File: config.mk
export PLATFORM = ihp-sg13g2
export DESIGN_NAME = sram_bank_sequencer
export DESIGN_NICKNAME = d
export VERILOG_FILES = /design/src/rtl/sram_bank_sequencer.sv
export SDC_FILE = /design/constraint.sdc
export NUM_CORES = 1
export LEC_CHECK = 0
export BUFFER_PORTS_ARGS = -buffer_cell sg13g2_buf_2
export CELL_PAD_IN_SITES_DETAIL_PLACEMENT = 0
export CELL_PAD_IN_SITES_GLOBAL_PLACEMENT = 1
export CORE_ASPECT_RATIO = 0.5
export CORE_UTILIZATION = 42
export CTS_CLUSTER_SIZE = 7
export DETAILED_ROUTE_END_ITERATION = 7
export PLACE_DENSITY_LB_ADDON = 0.15
export SYNTH_ARGS = -nofsm -noshare
export SYNTH_HDL_FRONTEND = slang
export SYNTH_SLANG_ARGS = --single-unit
File: constraint.sdc
create_clock -name clk -period 2.3 [get_ports clk]
set_clock_uncertainty 0.2 [all_clocks]
set_input_delay 0.23 -clock clk [delete_from_list [all_inputs] [get_ports clk]]
set_output_delay 0.23 -clock clk [all_outputs]
set_load 0.01 [all_outputs]
File: src/rtl/sram_bank_sequencer.sv
// sram_bank_sequencer
//
// Timing sequencer for a bank of 1-bit-wide asynchronous static RAM parts
// (CE_N/WE_N/DI/DO). Accepts one read or write at a time over a valid/ready
// handshake. Each access is driven through fixed setup, strobe and hold phases
// so the RAM only sees a stable address and data while its strobes are low.
// Read data is captured as CE_N rises and returned with a one-cycle response.
//
// Ports
//   clk        in   system clock, rising edge
//   reset_n    in   asynchronous active-low reset
//   req_valid  in   request present
//   req_ready  out  sequencer idle; request taken on valid & ready
//   req_we     in   1 = write, 0 = read
//   req_addr   in   word address
//   req_wdata  in   write data
//   rsp_valid  out  one-cycle response pulse
//   rsp_we     out  request type echoed with the response
//   rsp_rdata  out  read data, valid with rsp_valid & !rsp_we
//   ram_a      out  address to all parts
//   ram_di     out  data in, bit i to part i
//   ram_do     in   data out from the parts (Z while CE_N high)
//   ram_ce_n   out  chip enable, active low
//   ram_we_n   out  write enable, active low
//
// state  | meaning
// IDLE   | waiting for a request, strobes high, req_ready high
// SETUP  | address/data driven, strobes still high
// STROBE | CE_N low; WE_N low as well on a write
// HOLD   | strobes released, address/data held; response in first cycle

module sram_bank_sequencer #(
    parameter int AW         = 12,
    parameter int DW         = 32,
    parameter int SETUP_CYC  = 1,
    parameter int STROBE_CYC = 2,
    parameter int HOLD_CYC   = 1
) (
    input  logic          clk,
    input  logic          reset_n,
    input  logic          req_valid,
    output logic          req_ready,
    input  logic          req_we,
    input  logic [AW-1:0] req_addr,
    input  logic [DW-1:0] req_wdata,
    output logic          rsp_valid,
    output logic          rsp_we,
    output logic [DW-1:0] rsp_rdata,
    output logic [AW-1:0] ram_a,
    output logic [DW-1:0] ram_di,
    input  logic [DW-1:0] ram_do,
    output logic          ram_ce_n,
    output logic          ram_we_n
);

    localparam int MAX_CYC =
        (SETUP_CYC > STROBE_CYC) ?
            ((SETUP_CYC  > HOLD_CYC) ? SETUP_CYC  : HOLD_CYC) :
            ((STROBE_CYC > HOLD_CYC) ? STROBE_CYC : HOLD_CYC);
    localparam int CW = (MAX_CYC > 1) ? $clog2(MAX_CYC) : 1;

    // The counter is loaded with (phase length - 1) and the phase ends on the
    // cycle it reads zero.
    localparam logic [CW-1:0] SETUP_LD  = CW'(SETUP_CYC - 1);
    localparam logic [CW-1:0] STROBE_LD = CW'(STROBE_CYC - 1);
    localparam logic [CW-1:0] HOLD_LD   = CW'(HOLD_CYC - 1);

    typedef enum logic [1:0] {
        IDLE   = 2'd0,
        SETUP  = 2'd1,
        STROBE = 2'd2,
        HOLD   = 2'd3
    } state_t;

    state_t        state, state_d;
    logic [CW-1:0] cnt, cnt_d;
    logic          we_q, we_d;
    logic          tc;
    logic          accept;

    logic          req_ready_d;
    logic          rsp_valid_d;
    logic          rsp_we_d;
    logic [DW-1:0] rsp_rdata_d;
    logic [AW-1:0] ram_a_d;
    logic [DW-1:0] ram_di_d;
    logic          ram_ce_n_d;
    logic          ram_we_n_d;

    assign tc     = (cnt == '0);
    assign accept = req_valid & req_ready;

    always_ff @(posedge clk or negedge reset_n) begin
        if (!reset_n) begin
            state     <= IDLE;
            cnt       <= '0;
            we_q      <= 1'b0;
            req_ready <= 1'b1;
            rsp_valid <= 1'b0;
            rsp_we    <= 1'b0;
            rsp_rdata <= '0;
            ram_a     <= '0;
            ram_di    <= '0;
            ram_ce_n  <= 1'b1;
            ram_we_n  <= 1'b1;
        end else begin
            state     <= state_d;
            cnt       <= cnt_d;
            we_q      <= we_d;
            req_ready <= req_ready_d;
            rsp_valid <= rsp_valid_d;
            rsp_we    <= rsp_we_d;
            rsp_rdata <= rsp_rdata_d;
            ram_a     <= ram_a_d;
            ram_di    <= ram_di_d;
            ram_ce_n  <= ram_ce_n_d;
            ram_we_n  <= ram_we_n_d;
        end
    end

    always_comb begin
        state_d = state;
        cnt_d   = cnt;
        case (state)
            IDLE: begin
                if (accept) begin
                    state_d = SETUP;
                    cnt_d   = SETUP_LD;
                end
            end
            SETUP: begin
                if (tc) begin
                    state_d = STROBE;
                    cnt_d   = STROBE_LD;
                end else begin
                    cnt_d = cnt - CW'(1);
                end
            end
            STROBE: begin
                if (tc) begin
                    state_d = HOLD;
                    cnt_d   = HOLD_LD;
                end else begin
                    cnt_d = cnt - CW'(1);
                end
            end
            HOLD: begin
                if (tc) begin
                    state_d = IDLE;
                    cnt_d   = '0;
                end else begin
                    cnt_d = cnt - CW'(1);
                end
            end
            default: begin
                state_d = IDLE;
                cnt_d   = '0;
            end
        endcase
    end

    // Computes the registered output values for the next cycle. Strobes are
    // derived from the next state so CE_N and WE_N always move on one edge.
    always_comb begin
        we_d        = we_q;
        ram_a_d     = ram_a;
        ram_di_d    = ram_di;
        ram_ce_n_d  = 1'b1;
        ram_we_n_d  = 1'b1;
        req_ready_d = (state_d == IDLE);
        rsp_valid_d = 1'b0;
        rsp_we_d    = rsp_we;
        rsp_rdata_d = rsp_rdata;

        if (accept) begin
            we_d     = req_we;
            ram_a_d  = req_addr;
            ram_di_d = req_wdata;
        end

        if (state_d == STROBE) begin
            ram_ce_n_d = 1'b0;
            ram_we_n_d = ~we_q;
        end

        // Last strobe cycle: data from the parts is still driven, capture it
        // on the same edge that releases CE_N.
        if ((state == STROBE) && tc) begin
            rsp_valid_d = 1'b1;
            rsp_we_d    = we_q;
            if (!we_q) begin
                rsp_rdata_d = ram_do;
            end
        end
    end

endmodule

==> metrics.txt, run 1 <==
status finished with violations; failing checks max-fanout violations; Slew @ Worst Pin 0.376 ns; initial core utilization 0.428; # rows 22; crit share post-route 0.627; ranking of synthesized cells by area dfrbpq_1 69%, mux2_1 23%, buf_16 2.3%; Placed Cells 368; Ports 161; initial antenna violation count 0; clock latency on the worst-skew pair 0.29 ns; Synth warnings 1; most frequent cells in the layout 162 x buf_2, 85 x dfrbpq_1, 78 x dlygate4sd3_1; wire length on Metal2 8050 um; register bit total from synthesis 85; Routability Congestion 0.536; Max Cap Violations 0; DRC 0; NumNets Final 545; CTS tree built; Metal3 routed WL 5440 um; Post-Place Worst Slack 0.779 ns; CP Max Fanout 8; Post-CTS Setup Bufs 0; root buf cell buf_8; CTS Buffer Depth 2; sequential fraction of the synthesis area 0.692; vias 2,374; n_diodes 0; number of buffers created by CTS 17; vias in the first global route 2,720; die area 24,400 um^2; placed wire-length estimate 9870 um; final setup fails 0; Area Growth Syn to Fin 57.6%; Metal2 Usage GRT 0.201; GR peak layer Metal2; Hold Fails Final Rpt 0; first-pass GRT wire length 20,000 um; Synth Cell Area 6010 um^2; WHS 0.0987 ns; Syn Nets 272; mux cell area share after synthesis 0.236; peak supply drop 6.59 mV; Vias/cell 5.01; fmax 694 MHz; compound-cell area share of the yosys netlist 0.00452; fraction of layout cells with a size suffix above 1 0.382; RSZ-0062 raised after global routing no; P per Cell Area 677 nW/um^2; largest family of logic cells by synthesized area multiplexers; Total GRT Usage 0.0752; Resize count post-CTS 0; Slew HR 0.850; CP required 2.27 ns; Hold Path Class reg2reg; XOR/XNOR Fraction of Synth Area 0.00241; Unique masters post-synth 19; Metal3 Usage GRT 0.111; Initial DRC Count 96; Die X 204 um; WL per Instance 28.7 um; Sequential Area 4160 um^2; Final min period 1.44 ns; Metal4 routed WL 118 um; pin count of the biggest net entering global routing 17; gr ovfl total 0; most common cell after layout, fill and taps aside buf_2; Port Buffers 160; DRT antenna net count 0; Mean Syn Cell Area 31.3 um^2; Tapcell Cnt 0; core area 14,100 um^2; Mapped Cells 192; WP data arrival 1.41 ns; non-filler cells, final 474; Pins Over Slew Limit 0; crit end category flop; Clock Sinks 85; fin worst setup slack 0.858 ns; Lkg Pwr 389 nW; Post-Route WL 13,600 um; Fillers 602; Worst Setup Path Type reg2reg; grt Metal4 use 0; register clock-pin slew on the reported worst setup and hold paths 0.03 ns; CTS H-tree depth 4; share of the synthesized area in the top cell type 0.692; area of the multi-input gates 1580 um^2; Die H 120 um; Final Power 0.00641 W; dominant cell type by area after synthesis dfrbpq_1; max-fanout violation count 1; CP startpoint kind flop; Post-Route Setup TNS 0 ns; DRT Pass-1 Iters 4; simple-gate share of the synthesized area 0.0199
==> final timing paths <==
| kind | end | from | slack (ns) | cells past startpoint |
|---|---|---|---|---|
| hold reg to reg | ram_we_n$_DFF_PN1_ | we_q$_DFFE_PN0P_ | 0.1 | 1 |
| max in group asynchronous | ram_ce_n$_DFF_PN1_ | reset_n | 1.06 | 4 |
| setup / recovery | rsp_rdata[8]$_DFFE_PN0P_ | cnt$_DFFE_PN0P_ | 0.86 | 5 |
| hold / removal | ram_we_n$_DFF_PN1_ | we_q$_DFFE_PN0P_ | 0.1 | 1 |
| min in group asynchronous | ram_di[4]$_DFFE_PN0P_ | reset_n | 0.32 | 2 |
| setup reg to reg | rsp_rdata[8]$_DFFE_PN0P_ | cnt$_DFFE_PN0P_ | 0.86 | 5 |
==> area by class of cell <==
type                       instances  share of cell area
clock inverter                    11             0.00632
clock buffer                      17              0.0790
sequential                        85               0.439
multi-input combinational         95               0.167
inverter                           3             0.00172
timing repair buffer             263               0.307
==> kinds of logic (layout without fill, tap and decap cells) <==
family / after synthesis / count (layout)
AND/OR/NAND/NOR: 13 / 13
buffers and inverters: 12 / 294
flip-flops: 85 / 85
AO/OA/AOI/OAI: 3 / 3
XOR/XNOR: 1 / 1
multiplexers: 78 / 78
==> where the power goes <==
group	switching [W]	internal [W]
clock	0.000465	0.00105
combinational	0.000632	0.000984
sequential	0.000258	0.00302
total	0.00136	0.00506
==> cells in the mapped netlist (all sizes together) <==
cell,count
a21oi,1
and2,1
buf,9
dfrbpq,85
inv,3
mux2,78
nand2,1
nand2b,3
nand3b,1
nor2,2
nor2b,3
nor3,1
o21ai,2
or3,1
xnor2,1
==> critical path, cell delays in order, from the launching register on <==
cell      delay, ns
dfrbpq_1       0.22
nand2b_1       0.11
or3_1          0.16
buf_1          0.20
buf_1          0.23
mux2_1         0.20
==> registers in the layout (all words and copies together), names as in the netlist <==
| name | flops |
|---|---|
| cnt | 1 |
| ram_a | 12 |
| ram_ce_n | 1 |
| ram_di | 32 |
| ram_we_n | 1 |
| req_ready | 1 |
| rsp_rdata | 32 |
| rsp_valid | 1 |
| rsp_we | 1 |
| state | 2 |
| we_q | 1 |
==> layer usage <==
metal,part of all wire,vias up
Metal1,-,1297
Metal2,0.59,1061
Metal3,0.40,16
Metal4,0.0087,0
Metal5,0,-
==> stage by stage <==
step / cell area [um^2] / utilization
final: 9480 / 0.675
after global routing: 9480 / 0.675
after CTS: 9480 / 0.675
after detailed placement: 7400 / 0.526
after global placement: 7400 / 0.526
after floorplan: 6010 / -
==> timing repair <==
item | 4_1_cts | 5_1_grt
hold buffers | 78 | 0
endpoints found under the setup margin | 0 | 0
hold endpoints to repair | 79 | 0
(Power assumes the default switching activity.)
==> run 2, diff against run 1 <==
--- a/config.mk
+++ b/config.mk
@@ -9,7 +9,7 @@
 export CELL_PAD_IN_SITES_DETAIL_PLACEMENT = 0
 export CELL_PAD_IN_SITES_GLOBAL_PLACEMENT = 1
 export CORE_ASPECT_RATIO = 0.5
-export CORE_UTILIZATION = 42
+export CORE_UTILIZATION = 36
 export CTS_CLUSTER_SIZE = 7
 export DETAILED_ROUTE_END_ITERATION = 7
 export PLACE_DENSITY_LB_ADDON = 0.15
==> constraint.sdc (replaced) <==
create_clock -name clk -period 1.3 [get_ports clk]
set_clock_uncertainty 0.2 [all_clocks]
set_input_delay 0.13 -clock clk [delete_from_list [all_inputs] [get_ports clk]]
set_output_delay 0.13 -clock clk [all_outputs]
set_load 0.01 [all_outputs]
==> metrics.txt, run 2 (synthesis results as in run 1) <==
fin worst setup slack 0.0718 ns; initial core utilization 0.379; Fillers 749; Sequential Area 4160 um^2; Die H 126 um; area of the multi-input gates 1580 um^2; CP required 1.27 ns; Ports 161; vias in the first global route 2,777; Max Cap Violations 0; Worst Setup Path Type reg2reg; CP Max Fanout 8; root buf cell buf_8; WP data arrival 1.20 ns; most common cell after layout, fill and taps aside buf_2; reg-to-reg startpoint cnt$_DFFE_PN0P_; status finished with violations; R2R setup slack 0.07 ns; Total GRT Usage 0.0657; Initial DRC Count 62; gr ovfl total 0; WL per Instance 28.1 um; CP top delay family buffers and inverters; most used cell, CP buf_4; worst-path cell chain nand2b_1 > or3_1 > buf_8 > buf_4 > buf_4 > mux2_1; Post-CTS Setup Bufs 0; NumNets Final 551; RSZ-0062 raised after global routing no; # rows 23; final setup fails 0; Post-Route Setup TNS 0 ns; CTS H-tree depth 4; initial antenna violation count 0; non-filler cells, final 480; fmax 814 MHz; CTS tree built; Pins Over Slew Limit 0; slowest stage delay, CP 0.21 ns; placed wire-length estimate 10,400 um; Slew HR 0.905; Area Growth Syn to Fin 59.9%; most frequent cells in the layout 167 x buf_2, 85 x dfrbpq_1, 78 x dlygate4sd3_1; Design Area, Final 9620 um^2; number of buffers created by CTS 17; DRT Pass-1 Iters 4; Post-Place Worst Slack 0.0725 ns; reg-to-reg endpoint rsp_rdata[25]$_DFFE_PN0P_; max-fanout violation count 1; P per Cell Area 1190 nW/um^2; Placed Cells 374; Lkg Pwr 492 nW; Port Buffers 160; biggest regs ram_di: 32 flops, rsp_rdata: 32 flops, ram_a: 12 flops; peak supply drop 9.20 mV; CP startpoint kind flop; Clock Sinks 85; Hold Fails Final Rpt 0; fraction of layout cells with a size suffix above 1 0.404; Slew @ Worst Pin 0.237 ns; DRC 0; CTS Buffer Depth 2; failing checks max-fanout violations; vias 2,451; hold endpoint ram_a[0]$_DFFE_PN0P_; DRT antenna net count 0; Die X 218 um; Hold Startpoint req_valid; crit share post-route 0.945; Post-Route WL 13,500 um; pin count of the biggest net entering global routing 17; area post-placement 7540 um^2; die area 27,500 um^2; Crit-path slowest cell dfrbpq_1; crit end category flop; R2R cell count 6; register clock-pin slew on the reported worst setup and hold paths 0.03 ns; core area 15,900 um^2; first-pass GRT wire length 20,000 um; Hold Path Class in2reg; Routability Congestion 0.556; Vias/cell 5.11; Hold Path Stages 4; Tapcell Cnt 0; CP bufs+invs 3; n_diodes 0; clock latency on the worst-skew pair 0.29 ns; Final min period 1.23 ns
run 2: cell count changes in the layout (fill, tap and decap cells not counted):
cell,previous run,this run
buf_4,0,5
buf_1,23,16
buf_8,1,4
buf_2,162,167
run 2: worst max path at each step:
stage,from,end,slack [ns],depth (start not counted)
2_1_floorplan,state[1]$_DFF_PN0_,rsp_rdata[0]$_DFFE_PN0P_,0.24,5
3_3_place_gp,cnt$_DFFE_PN0P_,rsp_rdata[0]$_DFFE_PN0P_,0.1,6
3_5_place_dp,cnt$_DFFE_PN0P_,rsp_rdata[25]$_DFFE_PN0P_,0.07,6
4_1_cts,cnt$_DFFE_PN0P_,rsp_rdata[25]$_DFFE_PN0P_,0.07,6
5_1_grt,cnt$_DFFE_PN0P_,rsp_rdata[25]$_DFFE_PN0P_,0.004,6
6_report,cnt$_DFFE_PN0P_,rsp_rdata[25]$_DFFE_PN0P_,0.07,6
run 2: metal layers:
metal / vias up / GRT usage / part of all wire / routed length [um]
Metal1: 1316 / - / - / -
Metal2: 1114 / 0.175 / 0.59 / 7990
Metal3: 21 / 0.0968 / 0.40 / 5360
Metal4: 0 / 0.00149 / 0.0092 / 124
Metal5: - / 0 / 0 / 0
run 2: metrics by stage:
step	hold slack (ns)	util	power, W
CTS	0.0831	0.607	0.0116
detailed placement	0.0954	0.475	0.00868
floorplan	0.0270	-	0.00738
finish	0.0925	0.607	0.0114
global placement	0.0981	0.475	0.00862
global route	0.0986	0.607	0.0119
run 2: power by group:
part / total, W / internal [W] / switching (W)
clock: 0.00268 / 0.00186 / 0.000818
sequential: 0.00576 / 0.00534 / 0.000420
combinational: 0.00297 / 0.00182 / 0.00116
total: 0.0114 / 0.00903 / 0.00239
run 2: layout make-up:
type	instances	area share
sequential	85	0.433
timing repair buffer	269	0.317
multi-input combinational	95	0.164
clock buffer	17	0.0779
clock inverter	11	0.00623
inverter	3	0.00170
run 2: timing repair:
action	4_1_cts	5_1_grt
gates resized for setup	0	0
hold buffers	78	0
hold endpoints to repair	87	0
run 2: tightest hold or removal path: cells and delay by family:
family	cells	cell delay [ns]
buffers and inverters	2	0.19
AND/OR/NAND/NOR	1	0.09
multiplexers	1	0.11
==> run 3, diff against run 2 <==
--- a/config.mk
+++ b/config.mk
@@ -5,13 +5,14 @@
 export SDC_FILE = /design/constraint.sdc
 export NUM_CORES = 1
 export LEC_CHECK = 0
-export BUFFER_PORTS_ARGS = -buffer_cell sg13g2_buf_2
 export CELL_PAD_IN_SITES_DETAIL_PLACEMENT = 0
 export CELL_PAD_IN_SITES_GLOBAL_PLACEMENT = 1
 export CORE_ASPECT_RATIO = 0.5
-export CORE_UTILIZATION = 36
+export CORE_UTILIZATION = 45
 export CTS_CLUSTER_SIZE = 7
 export DETAILED_ROUTE_END_ITERATION = 7
+export DONT_BUFFER_PORTS = 1
+export MAX_ROUTING_LAYER = Metal4
 export PLACE_DENSITY_LB_ADDON = 0.15
 export SYNTH_ARGS = -nofsm -noshare
 export SYNTH_HDL_FRONTEND = slang
==> metrics.txt, run 3 (synthesis results as in run 1) <==
status finished with violations; failing checks negative hold slack, max-fanout violations; Area Growth Syn to Fin 32.8%; peak supply drop 6.57 mV; Routability Congestion 0.688; Post-Route Setup TNS 0 ns; Max Cap Violations 0; WL per Instance 38.4 um; CTS Buffer Depth 2; Pins Over Slew Limit 0; Worst Setup Path Type reg2reg; vias 1,847; die area 23,200 um^2; P per Cell Area 1320 nW/um^2; most frequent cells in the layout 85 x dfrbpq_1, 78 x dlygate4sd3_1, 76 x mux2_1; final setup fails 0; Tapcell Cnt 0; Final Power 0.0105 W; register clock-pin slew on the reported worst setup and hold paths 0.03 ns; WHS -0.262 ns; CP bufs+invs 1; number of buffers created by CTS 17; first-pass GRT wire length 17,200 um; DRC 0; Final min period 1.25 ns; Lkg Pwr 401 nW; fraction of layout cells with a size suffix above 1 0.0954; DRT Pass-1 Iters 3; Die X 199 um; Metal4 routed WL 21 um; CP required 1.27 ns; fmax 798 MHz; Vias/cell 6.08; CP top delay family buffers and inverters; CTS H-tree depth 4; CP Max Fanout 4; placed wire-length estimate 8100 um; Resize count post-CTS 0; Port Buffers 0; NumNets Final 375; # rows 21; biggest regs ram_di: 32 flops, rsp_rdata: 32 flops, ram_a: 12 flops; crit path from req_ready$_DFF_PN1_; reg-to-reg startpoint req_ready$_DFF_PN1_; CP startpoint kind flop; Metal3 routed WL 5010 um; Clock Sinks 85; n_diodes 0; worst-path cell chain nor2b_1 > mux2_1 > dlygate4sd3_1; most common cell after layout, fill and taps aside dfrbpq_1; Hold Path Class in2async; vias in the first global route 2,084; RSZ-0062 raised after global routing no; crit share post-route 0.964; Initial DRC Count 73; wire length on Metal2 6630 um; Slew @ Worst Pin 0.217 ns; CTS tree built; gr ovfl total 0; Hold Fails Final Rpt 85; initial core utilization 0.464; Post-CTS Hold Fix Bufs 78; clock latency on the worst-skew pair 0.29 ns; Die H 117 um; WP data arrival 1.22 ns; root buf cell buf_8; pin count of the biggest net entering global routing 86; max-fanout violation count 1; Post-CTS Setup Bufs 0; utilization after layout 0.617; crit end category flop; core area 13,000 um^2; initial antenna violation count 0; Crit-path slowest cell dlygate4sd3_1; Slew HR 0.914; slowest stage delay, CP 0.38 ns; DRT antenna net count 0; Ports 161; Post-Route WL 11,700 um; Total GRT Usage 0.0942
## run 3: area by class of cell
class	count	area, um^2
clock inverter	11	59.9
clock buffer	17	749
fill	552	4970
timing repair buffer	93	1420
sequential	85	4160
multi-input combinational	95	1580
inverter	3	16.3
## run 3: final timing paths
path                                             endpoint  cells after the start  slack, ns
worst max-delay path               ram_di[31]$_DFFE_PN0P_                      3       0.05
worst min register to register         ram_we_n$_DFF_PN1_                      1       0.11
min in group clk                   ram_di[29]$_DFFE_PN0P_                      3       0.02
max in group asynchronous       rsp_rdata[20]$_DFFE_PN0P_                      0       1.10
worst max register to register     ram_di[31]$_DFFE_PN0P_                      3       0.05
worst min-delay path                 ram_a[4]$_DFFE_PN0P_                      0      -0.26
## run 3: routing by layer
metal,vias up,share of wire,global-route usage
Metal1,955,-,-
Metal2,885,0.57,0.176
Metal3,7,0.43,0.104
Metal4,0,0.0018,0
Metal5,-,0,-
## run 3: report_power, final
group / total (W) / internal, W / switching, W
Sequential: 0.00625 / 0.00536 / 0.000888
Clock: 0.00268 / 0.00186 / 0.000815
Combinational: 0.00159 / 0.00113 / 0.000463
Total: 0.0105 / 0.00835 / 0.00217
## run 3: per-stage QoR
stage	cell area (um^2)	setup WS (ns)	cells	hold WS, ns
2_1_floorplan	6010	0.235	192	0.0270
3_3_place_gp	5900	0.101	198	0.0602
3_5_place_dp	5900	0.0939	198	0.0604
4_1_cts	7990	0.0534	304	-0.250
5_1_grt	7990	0.0158	304	-0.261
6_report	7990	0.0468	304	-0.262
